**src/rtl/grid_issue_arbiter.sv**
```systemverilog
// Round-robin issue arbiter feeding a fixed-latency AND grid, with a credit-guarded
// show-ahead response FIFO. Define GRID_ARB_STATS_EN to add saturating issue/stall counters.
module grid_issue_arbiter #(
    parameter int NREQ      = 3,
    parameter int LAT       = 3,
    parameter int RSP_DEPTH = 4
) (
    input  logic              clk,
    input  logic              rst,
    input  logic [NREQ-1:0]   req_valid,
    input  logic [3*NREQ-1:0] req_data,
    output logic [NREQ-1:0]   req_ready,
    output logic [2:0]        grid_in,
    input  logic [2:0]        grid_out,
    output logic              rsp_valid,
    input  logic              rsp_ready,
    output logic [2:0]        rsp_data,
    output logic [1:0]        rsp_id
`ifdef GRID_ARB_STATS_EN
    ,
    output logic [15:0]       stat_issued,
    output logic [15:0]       stat_stall
`endif
);

    localparam int PW = (RSP_DEPTH > 2) ? $clog2(RSP_DEPTH) : 1;
    localparam int CW = $clog2(RSP_DEPTH + LAT + 1);

    function automatic logic [PW-1:0] ptr_inc(input logic [PW-1:0] p);
        if (p == PW'(RSP_DEPTH - 1)) begin
            return '0;
        end else begin
            return p + PW'(1);
        end
    endfunction

    logic [1:0]    last_grant_r;
    logic [LAT-1:0] sh_valid_r;
    logic [1:0]    sh_id_r [LAT];
    logic [4:0]    mem_r [RSP_DEPTH];
    logic [PW-1:0] wptr_r;
    logic [PW-1:0] rptr_r;
    logic [CW-1:0] count_r;

    logic [3:0]    valid_pad_s;
    logic [11:0]   data_pad_s;
    logic [CW-1:0] inflight_s;
    logic          credit_s;
    logic          found_s;
    logic          hit_s;
    logic [1:0]    cand_s;
    logic [1:0]    pick_s;
    logic [3:0]    grant_s;
    logic          transfer_s;
    logic          push_s;
    logic          pop_s;

    assign valid_pad_s = 4'(req_valid);
    assign data_pad_s  = 12'(req_data);

    // Credit check and round-robin pick starting one past the last winner.
    always_comb begin
        inflight_s = '0;
        for (int s = 0; s < LAT; s++) begin
            inflight_s = inflight_s + CW'(sh_valid_r[s]);
        end
        credit_s = (count_r + inflight_s) < CW'(RSP_DEPTH);
        found_s  = 1'b0;
        hit_s    = 1'b0;
        cand_s   = 2'd0;
        pick_s   = 2'd0;
        for (int off = 1; off <= NREQ; off++) begin
            cand_s  = 2'((int'(last_grant_r) + off) % NREQ);
            hit_s   = !found_s && valid_pad_s[cand_s];
            pick_s  = hit_s ? cand_s : pick_s;
            found_s = found_s | hit_s;
        end
        grant_s = 4'b0000;
        grid_in = 3'b000;
        if (credit_s && found_s && !rst) begin
            grant_s = 4'b0001 << pick_s;
            case (pick_s)
                2'd0:    grid_in = data_pad_s[2:0];
                2'd1:    grid_in = data_pad_s[5:3];
                2'd2:    grid_in = data_pad_s[8:6];
                default: grid_in = data_pad_s[11:9];
            endcase
        end else begin
            grant_s = 4'b0000;
            grid_in = 3'b000;
        end
    end

    assign req_ready  = grant_s[NREQ-1:0];
    assign transfer_s = |grant_s;
    assign push_s     = sh_valid_r[LAT-1];
    assign rsp_valid  = (count_r != '0);
    assign pop_s      = rsp_valid & rsp_ready;

    // Round-robin pointer moves only when a grant is actually taken.
    always_ff @(posedge clk or posedge rst) begin
        if (rst) begin
            last_grant_r <= 2'(NREQ - 1);
        end else if (transfer_s) begin
            last_grant_r <= pick_s;
        end else begin
            last_grant_r <= last_grant_r;
        end
    end

    // Shadow of the grid pipeline: which stages hold a real operand and whose.
    always_ff @(posedge clk or posedge rst) begin
        if (rst) begin
            sh_valid_r <= '0;
            for (int s = 0; s < LAT; s++) begin
                sh_id_r[s] <= 2'd0;
            end
        end else begin
            sh_valid_r[0] <= transfer_s;
            sh_id_r[0]    <= pick_s;
            for (int s = 1; s < LAT; s++) begin
                sh_valid_r[s] <= sh_valid_r[s-1];
                sh_id_r[s]    <= sh_id_r[s-1];
            end
        end
    end

    // Response FIFO; credit accounting guarantees a push always has room.
    always_ff @(posedge clk or posedge rst) begin
        if (rst) begin
            wptr_r  <= '0;
            rptr_r  <= '0;
            count_r <= '0;
            for (int i = 0; i < RSP_DEPTH; i++) begin
                mem_r[i] <= 5'b00000;
            end
        end else begin
            if (push_s) begin
                mem_r[wptr_r] <= {grid_out, sh_id_r[LAT-1]};
                wptr_r        <= ptr_inc(wptr_r);
            end else begin
                wptr_r <= wptr_r;
            end
            if (pop_s) begin
                rptr_r <= ptr_inc(rptr_r);
            end else begin
                rptr_r <= rptr_r;
            end
            case ({push_s, pop_s})
                2'b10:   count_r <= count_r + CW'(1);
                2'b01:   count_r <= count_r - CW'(1);
                default: count_r <= count_r;
            endcase
        end
    end

    // Show-ahead head entry, forced to zero while the FIFO is empty.
    always_comb begin
        if (rsp_valid) begin
            rsp_data = mem_r[rptr_r][4:2];
            rsp_id   = mem_r[rptr_r][1:0];
        end else begin
            rsp_data = 3'b000;
            rsp_id   = 2'b00;
        end
    end

`ifdef GRID_ARB_STATS_EN
    logic stall_s;
    assign stall_s = (|req_valid) && !credit_s;

    // Saturating counters of accepted transfers and credit-starved request cycles.
    always_ff @(posedge clk or posedge rst) begin
        if (rst) begin
            stat_issued <= 16'd0;
            stat_stall  <= 16'd0;
        end else begin
            if (transfer_s && (stat_issued != 16'hFFFF)) begin
                stat_issued <= stat_issued + 16'd1;
            end else begin
                stat_issued <= stat_issued;
            end
            if (stall_s && (stat_stall != 16'hFFFF)) begin
                stat_stall <= stat_stall + 16'd1;
            end else begin
                stat_stall <= stat_stall;
            end
        end
    end
`endif

endmodule

```
**config.mk**
```make
export PLATFORM = ihp-sg13g2
export DESIGN_NAME = grid_issue_arbiter
export DESIGN_NICKNAME = d
export VERILOG_FILES = /design/src/rtl/grid_issue_arbiter.sv
export SDC_FILE = /design/constraint.sdc
export NUM_CORES = 1
export LEC_CHECK = 0
export ABC_AREA = 1
export ABC_CLOCK_PERIOD_IN_PS = 1900
export CORE_MARGIN = 20
export CORE_UTILIZATION = 35
export CTS_CLUSTER_DIAMETER = 50
export DETAILED_ROUTE_END_ITERATION = 12
export DONT_BUFFER_PORTS = 1
export GPL_ROUTABILITY_DRIVEN = 0
export HOLD_SLACK_MARGIN = 0.12
export PLACE_DENSITY = 0.48
export SLEW_MARGIN = 25
export SYNTH_ARGS = -nofsm -noshare
export SYNTH_HDL_FRONTEND = slang
export SYNTH_SLANG_ARGS = --single-unit
```
**constraint.sdc**
```tcl
create_clock -name clk -period 1.9 [get_ports clk]
set_input_delay 0.19 -clock clk [delete_from_list [all_inputs] [get_ports clk]]
set_output_delay 0.19 -clock clk [all_outputs]
set_load 0.005 [all_outputs]
```
==> results of run 1 <==
-- critical path: cells and delay by family, from the launching register on --
| kind | cells | cell delay (ps) |
|---|---|---|
| simple gates | 5 | 440 |
| compound gates | 2 | 190 |
| flops | 1 | 210 |
| buf+inv | 2 | 240 |
-- logic make-up (layout without fill, tap and decap cells) --
logic type	after synthesis	in the layout	share of synthesized area
xor gates and xnor gates	8	8	0.0324
buffers and inverters	39	57	0.0698
AOI/OAI and AO/OA	44	44	0.113
DFF	38	38	0.519
and+or+nand+nor	114	114	0.266
-- metal layers --
layer	wire, um	up-vias
Metal3	2480	12
Metal2	3320	629
Metal5	0	-
Metal1	-	839
Metal4	96	0
-- cell usage in the layout, fill, tap and decap left out, drive strengths merged --
cell / count
nand3b: 1
xnor2: 7
a22oi: 1
inv: 33
buf: 23
dfrbpq: 38
nand2: 57
o21ai: 27
and2: 1
nor2: 18
xor2: 1
nand3: 20
dlygate4sd3: 1
a21oi: 16
nor3: 2
nor2b: 5
nand2b: 10
-- power groups by stage --
| stage | clock [mW] | combinational, mW | sequential [mW] |
|---|---|---|---|
| 2_1_floorplan | 0 | 0.776 | 1.73 |
| 3_3_place_gp | 0 | 0.948 | 1.77 |
| 3_5_place_dp | 0 | 0.948 | 1.78 |
| 4_1_cts | 0.367 | 0.957 | 1.76 |
| 5_1_grt | 0.398 | 1.08 | 1.79 |
| 6_report | 0.353 | 0.927 | 1.76 |
-- area by class of cell --
| type | count | area share |
|---|---|---|
| Clock buffer | 9 | 0.0347 |
| Sequential cell | 38 | 0.494 |
| Timing Repair Buffer | 15 | 0.0313 |
| Clock inverter | 2 | 0.00289 |
| Inverter | 31 | 0.0448 |
| Multi-Input combinational cell | 166 | 0.392 |
-- registers in the layout (all words and copies together), names as in the netlist --
name / count
count_r: 3
wptr_r: 2
last_grant_r: 2
sh_id_r: 6
sh_valid_r: 3
mem_r: 20
rptr_r: 2
-- metrics by stage --
stage                     area (um^2)  power (mW)  utilization  hold slack, ps  std cells
after floorplan                  3590        2.51            -             184        243
after global placement           3610        2.72        0.364             185        249
after detailed placement         3610        2.73        0.364             184        249
after CTS                        3750        3.09        0.378             120        260
after global routing             3760        3.27        0.380             122        261
final                            3760        3.04        0.380             129        261
-- worst min path at each step --
stage	startpoint	endpoint	slack, ps	depth (start not counted)
5_1_grt	grid_out[2]	mem_r[4]	120	2
3_5_place_dp	sh_id_r[4]	sh_id_r[2]	180	0
6_report	grid_out[1]	mem_r[13]	130	2
4_1_cts	grid_out[0]	mem_r[17]	120	2
3_3_place_gp	sh_id_r[5]	sh_id_r[3]	180	0
2_1_floorplan	sh_id_r[2]	sh_id_r[0]	180	0
-- synthesized netlist by cell type (all sizes together) --
master   n  area share
and2     1      0.0025
nor3     2      0.0051
nand2b  10       0.025
nor2    18       0.041
nor2b    5       0.016
nand3b   1      0.0035
xor2     1      0.0040
xnor2    7       0.028
dfrbpq  38        0.52
a21oi   16       0.042
nand3   20       0.051
nand2   57        0.12
o21ai   27       0.068
inv     31       0.047
buf      8       0.023
a22oi    1      0.0030
==> key figures, run 1 <==
Clock network
  • Number of clock sinks seen by CTS: 38
  • Insertion delay of the later-clocked pin in the worst-skew pair: between 200 and 250 ps
  • Clk root buf: buf_4
  • Clock slew at the register clock pins of the worst setup and hold paths: 40 ps
  • Post-CTS Repair Setup Buffers: 0
  • Buffer levels on the longest clock path: 2
  • Clock tree from TritonCTS: built
  • Deepest level of the CTS H-tree: 3
  • Post_cts resized: 0
  • TritonCTS Buffers: 9
  • Cts-stage hold buffer count: 0

Floorplanning
  • Die footprint: 19900 um^2
  • Total number of placement rows: 26
  • Number of top-level design ports: 30
  • Effective utilization at floorplan: 0.362
  • Die Height: between 100 and 150 um
  • Die Wd: 141 um
  • Core area: 9910 um^2
  • Tapcell Cnt: 0

Critical path
  • Origin of the critical flop-to-flop path: sh_valid_r[1]
  • CP startpoint: sh_valid_r[1]
  • Reg-to-Reg End: last_grant_r[0]
  • Required time at the worst-slack endpoint: 1710 ps
  • Biggest fanout along the worst timing path: 8
  • Crit. End Element: output port
  • Type of the setup path with the least slack: reg -> out
  • Worst path cell trace: nand2_1 -> a21oi_1 -> nand3_1 -> nand2_1 -> nand2_1 -> a21oi_2 -> buf_1 -> nand2_1 -> inv_1
  • Slowest library cell on the worst path: dfrbpq_1
  • End point of the critical path: req_ready[1]
  • Worst r2r path cells: 9
  • Data arrival, critical path: 1310 ps
  • Setup crit start kind: register
  • Register-to-register path setup slack: around 700 ps
  • Cell type with the highest occurrence count on the critical path: nand2_1
  • Stage delay of the slowest cell on the critical path: 210 ps

Status
  • Result of the run: complete, no violations

Detailed routing
  • Number of optimization iterations in the first detailed-route pass: 4
  • Post-detailed-route count of antenna-violating nets: 0
  • Routed via count divided by cell count: 5.67
  • Vias: approximately 1500
  • Iter 0 DRT Violations: 51
  • Post-Route WL: 5900 um
  • Average routed wire per standard cell: 22.6 um
  • # DRC: 0

Power and ir drop
  • Relative contribution of sequential cells to total power: 0.579
  • Power per standard cell area: 808 nW/um^2
  • Worst IR Drop VDD: 17500 uV
  • Clk pwr share: 0.116
  • Leakage power: 394 nW
  • NetSw: 886 uW
  • Portion of total power attributed to combinational logic: 0.305
  • Net switching share of the total power: 0.291
  • Internal Dissipation: 2.15 mW

Yosys
  • Synth cell types: 22
  • Cell count after synthesis: 243
  • Post-synthesis sequential area ratio: 0.519
  • Mean cell area of the mapped netlist: 14.8 um^2
  • Total standard cell area after synthesis: 3590 um^2
  • Synth warnings: 1
  • Net count after synthesis: about 260
  • #FFs+latches synth: 38

GRT
  • Fraction of Metal3 tracks used by global routing: 0.0664
  • Metal2 layer usage reported by global route: 0.114
  • Wire length of the first global-routing pass: 9350 um
  • Grt peak-use layer: Metal2
  • Metal4 GRT Util: 0
  • Maximum number of pins on one net before global-route repair: 9
  • Leftover overflow at the end of global routing: 0
  • Initial antenna violation count: 0
  • GRT Util Overall: 0.0436
  • Via count of the first global-routing pass: between 1500 and 2000

STA
  • Final Max Tran Viols: 0
  • Shortest clock period the worst path allows after layout: 1500 ps
  • Max-fanout violation count: 0
  • Fmax: roughly 670 MHz
  • Post-route fraction of the period consumed by the critical path: 0.790
  • Final setup slack of the worst path: 399 ps
  • Unrepaired setup endpoints after global routing: no
  • Clock Skews: 3.65 ps
  • Slew headroom: 0.906
  • Number of failing setup endpoints in the final timing report: 0
  • Transition time at the pin with the least slew margin: 235 ps
  • Final total negative setup slack: 0 ps
  • Final-report hold violation count: 0

Placement
  • Worst slack after detailed placement: 614 ps
  • Buffers added on ports: 0
  • Post-DP HPWL: ~4600 um

Min path
  • Worst hold path type: in -> reg

Cells and area
  • Filler cells: around 660
  • Final Net Count: around 280
  • Signed area change from the synthesized netlist to the final layout: 4.96%
  • Register Area: approximately 1900 um^2
  • Multi-input gate area in the final layout: 1480 um^2
  • Layout cell share with drive strength beyond 1: 0.0920
  • Antenna diodes: 0

Flow run
  • Maximum Capacitance Violations: 0
Power figures use the tool's default switching activity.
==> run 2, diff against run 1 <==
- ABC_CLOCK_PERIOD_IN_PS: 1900 -> 1450
- clock period: 1.9 -> 1.45 ns (I/O delays scaled with it)
==> key figures, run 2 (synthesized netlist as in run 1, its figures left out) <==
Status
  • Result of the run: complete, no violations (unchanged)

GRT
  • Via count of the first global-routing pass: 1557 (was 1535)
  • Maximum number of pins on one net before global-route repair: 9 (unchanged)
  • Initial antenna violation count: 0 (unchanged)
  • GRT Util Overall: 0.0446 (was 0.0436)
  • Wire length of the first global-routing pass: 9590 um (was 9350 um)
  • Metal2 layer usage reported by global route: 0.119 (was 0.114)
  • Grt peak-use layer: Metal2 (unchanged)
  • Metal4 GRT Util: 0 (unchanged)
  • Fraction of Metal3 tracks used by global routing: 0.0664 (unchanged)
  • Leftover overflow at the end of global routing: 0 (unchanged)

Floorplanning
  • Tapcell Cnt: 0 (unchanged)
  • Die Height: 141 um (unchanged)
  • Number of top-level design ports: 30 (unchanged)
  • Effective utilization at floorplan: 0.362 (unchanged)
  • Total number of placement rows: 26 (unchanged)
  • Die footprint: 19900 um^2 (unchanged)
  • Core area: 9910 um^2 (unchanged)
  • Die Wd: 141 um (unchanged)

Cells and area
  • Antenna diodes: 0 (unchanged)
  • Commonest non-fill, non-tap cell in the layout: nand2_1 (unchanged)
  • Layout cell share with drive strength beyond 1: 0.140 (was 0.0920)
  • Final cell utilization of the core: 0.395 (was 0.380)
  • Final Net Count: 290 (was 279)
  • Post-route design area: 3920 um^2 (was 3760 um^2)
  • Signed area change from the synthesized netlist to the final layout: 9.16% (was 4.96%)
  • Most used cells in the layout excluding fill and tap cells: 47 x nand2_1, 35 x dfrbpq_1, 32 x inv_1, 27 x o21ai_1, 20 x nand3_1 (was 51 x nand2_1, 38 x dfrbpq_1, 33 x inv_1, 27 x o21ai_1, 20 x nand3_1)
  • Filler cells: 642 (was 658)
  • Non-filler cells, final: 272 (was 261)
  • Max reg flops: 20 (unchanged)
  • Multi-input gate area in the final layout: 1500 um^2 (was 1480 um^2)
  • Register bank with the most flops: mem_r (unchanged)
  • Biggest regs: mem_r (20), sh_id_r (6) (unchanged)
  • Register Area: 1870 um^2 (was 1860 um^2)

Critical path
  • Cell type with the highest occurrence count on the critical path: nor2_2 (was nand2_1)
  • Stage delay of the slowest cell on the critical path: 220 ps (was 210 ps)
  • Type of the setup path with the least slack: reg -> out (unchanged)
  • Slowest library cell on the worst path: dfrbpq_2 (was dfrbpq_1)
  • Crit. End Element: output port (unchanged)
  • Biggest fanout along the worst timing path: 6 (was 8)
  • Required time at the worst-slack endpoint: 1310 ps (was 1710 ps)
  • Setup crit start kind: register (unchanged)
  • Data arrival, critical path: 1270 ps (was 1310 ps)
  • Worst path cell trace: buf_2 -> nor2_2 -> nand2_1 -> nand2_1 -> nor2_2 -> nand2_2 -> nor2_2 -> nor2_2 -> nand2_2 -> nor2_2 -> nand3_1 -> nand2_2 (was nand2_1 -> a21oi_1 -> nand3_1 -> nand2_1 -> nand2_1 -> a21oi_2 -> buf_1 -> nand2_1 -> inv_1)

Placement
  • Placed Instances: 249 (unchanged)
  • Post-DP HPWL: 4620 um (was 4590 um)
  • Buffers added on ports: 0 (unchanged)
  • Cell Area, Placed: 3610 um^2 (unchanged)

STA
  • Post-route fraction of the period consumed by the critical path: 0.978
  • Transition time at the pin with the least slew margin: 235 ps (about the same)
  • Final hold slack: 156 ps (was 129 ps)
  • Unrepaired setup endpoints after global routing: yes (was no)
  • Max-fanout violation count: 0 (unchanged)
  • Slew headroom: 0.906 (about the same)
  • Final-report hold violation count: 0 (unchanged)
  • Shortest clock period the worst path allows after layout: 1420 ps
  • Clock Skews: 4.38 ps (was 3.65 ps)
  • Fmax: just over 700 MHz
  • Final Max Tran Viols: 0 (unchanged)
  • Number of failing setup endpoints in the final timing report: 0 (unchanged)

Detailed routing
  • Post-Route WL: 6170 um (was 5900 um)
  • Routed via count divided by cell count: 5.75 (was 5.67)
  • Average routed wire per standard cell: 22.7 um (was 22.6 um)
  • Vias: 1565 (was 1480)
  • Iter 0 DRT Violations: 51 (unchanged)
  • Post-detailed-route count of antenna-violating nets: 0 (unchanged)
  • Number of optimization iterations in the first detailed-route pass: 4 (unchanged)
  • # DRC: 0 (unchanged)

Power and ir drop
  • Clk pwr share: 0.114 (was 0.116)
  • Leakage power: 389 nW (was 394 nW)
  • Relative contribution of sequential cells to total power: 0.562 (was 0.579)
  • NetSw: 1.20 mW (was 886 uW)
  • Internal Dissipation: 2.90 mW (was 2.15 mW)
  • Portion of total power attributed to combinational logic: 0.324 (was 0.305)
  • Power per standard cell area: 1050 nW/um^2 (was 808 nW/um^2)
  • Net switching share of the total power: 0.292 (was 0.291)
  • Design Power: 4.10 mW (was 3.04 mW)
  • Worst IR Drop VDD: 6490 uV (was 17500 uV)

Min path
  • Worst hold path type: in -> reg (unchanged)

Clock network
  • Deepest level of the CTS H-tree: 3 (unchanged)
  • Clk root buf: buf_4 (unchanged)
  • Insertion delay of the later-clocked pin in the worst-skew pair: 230 ps (about the same)
  • Clock slew at the register clock pins of the worst setup and hold paths: 40 ps (about the same)
  • Number of clock sinks seen by CTS: 38 (unchanged)
  • TritonCTS Buffers: 9 (unchanged)
  • Buffer levels on the longest clock path: 2 (unchanged)
  • Clock tree from TritonCTS: built (unchanged)

Flow run
  • Maximum Capacitance Violations: 0 (unchanged)
-- run 2: final cells by class --
type	instances	area share
timing repair buffer	26	0.0602
clock inverter	2	0.00278
multi-input combinational	166	0.383
inverter	31	0.0436
sequential	38	0.477
clock buffer	9	0.0334
-- run 2: power by group through the flow --
stage                     logic, mW  clock network (mW)  registers, mW
final                          1.33               0.468           2.30
after floorplan                1.02                   0           2.27
after detailed placement       1.24                   0           2.32
after CTS                      1.27               0.491           2.31
after global placement         1.24                   0           2.32
after global routing           1.53               0.533           2.34
-- run 2: stage by stage --
stage,setup WS [ps],TNS (ps)
floorplan,88.9,0
global placement,226,0
detailed placement,217,0
CTS,21.6,0
global route,-106,-400
finish,32.0,0
-- run 2: routing by layer --
metal	up-vias	routed length, um
Metal5	-	0
Metal4	0	75
Metal2	681	3550
Metal1	865	-
Metal3	19	2550
-- run 2: what timing repair did --
item                       in CTS  in global routing
pin swaps                       1                 10
setup endpoints to repair       5                  6
setup buffers                   0                  8
gates resized for setup         3                 11
hold endpoints to repair       13                  0
gates cloned                    0                  0
hold buffers                    4                  0
-- run 2: final timing paths --
| check | startpoint | to | slack [ps] | cells past startpoint |
|---|---|---|---|---|
| setup reg to reg | last_grant_r[1] | last_grant_r[1] | 290 | 11 |
| hold / removal | req_valid[2] | sh_valid_r[0] | 160 | 4 |
| max in group asynchronous | rst | rptr_r[0] | 720 | 3 |
| min in group asynchronous | rst | last_grant_r[0] | 170 | 1 |
| setup / recovery | last_grant_r[1] | grid_in[0] | 30 | 12 |
| hold reg to reg | sh_id_r[2] | sh_id_r[0] | 190 | 0 |
-- run 2: worst max-delay path: cells and delay by family, from the launching register on --
family                 cells  cell delay [ps]
buffers and inverters      1              100
AND/OR/NAND/NOR           11              720
flip-flops                 1              220
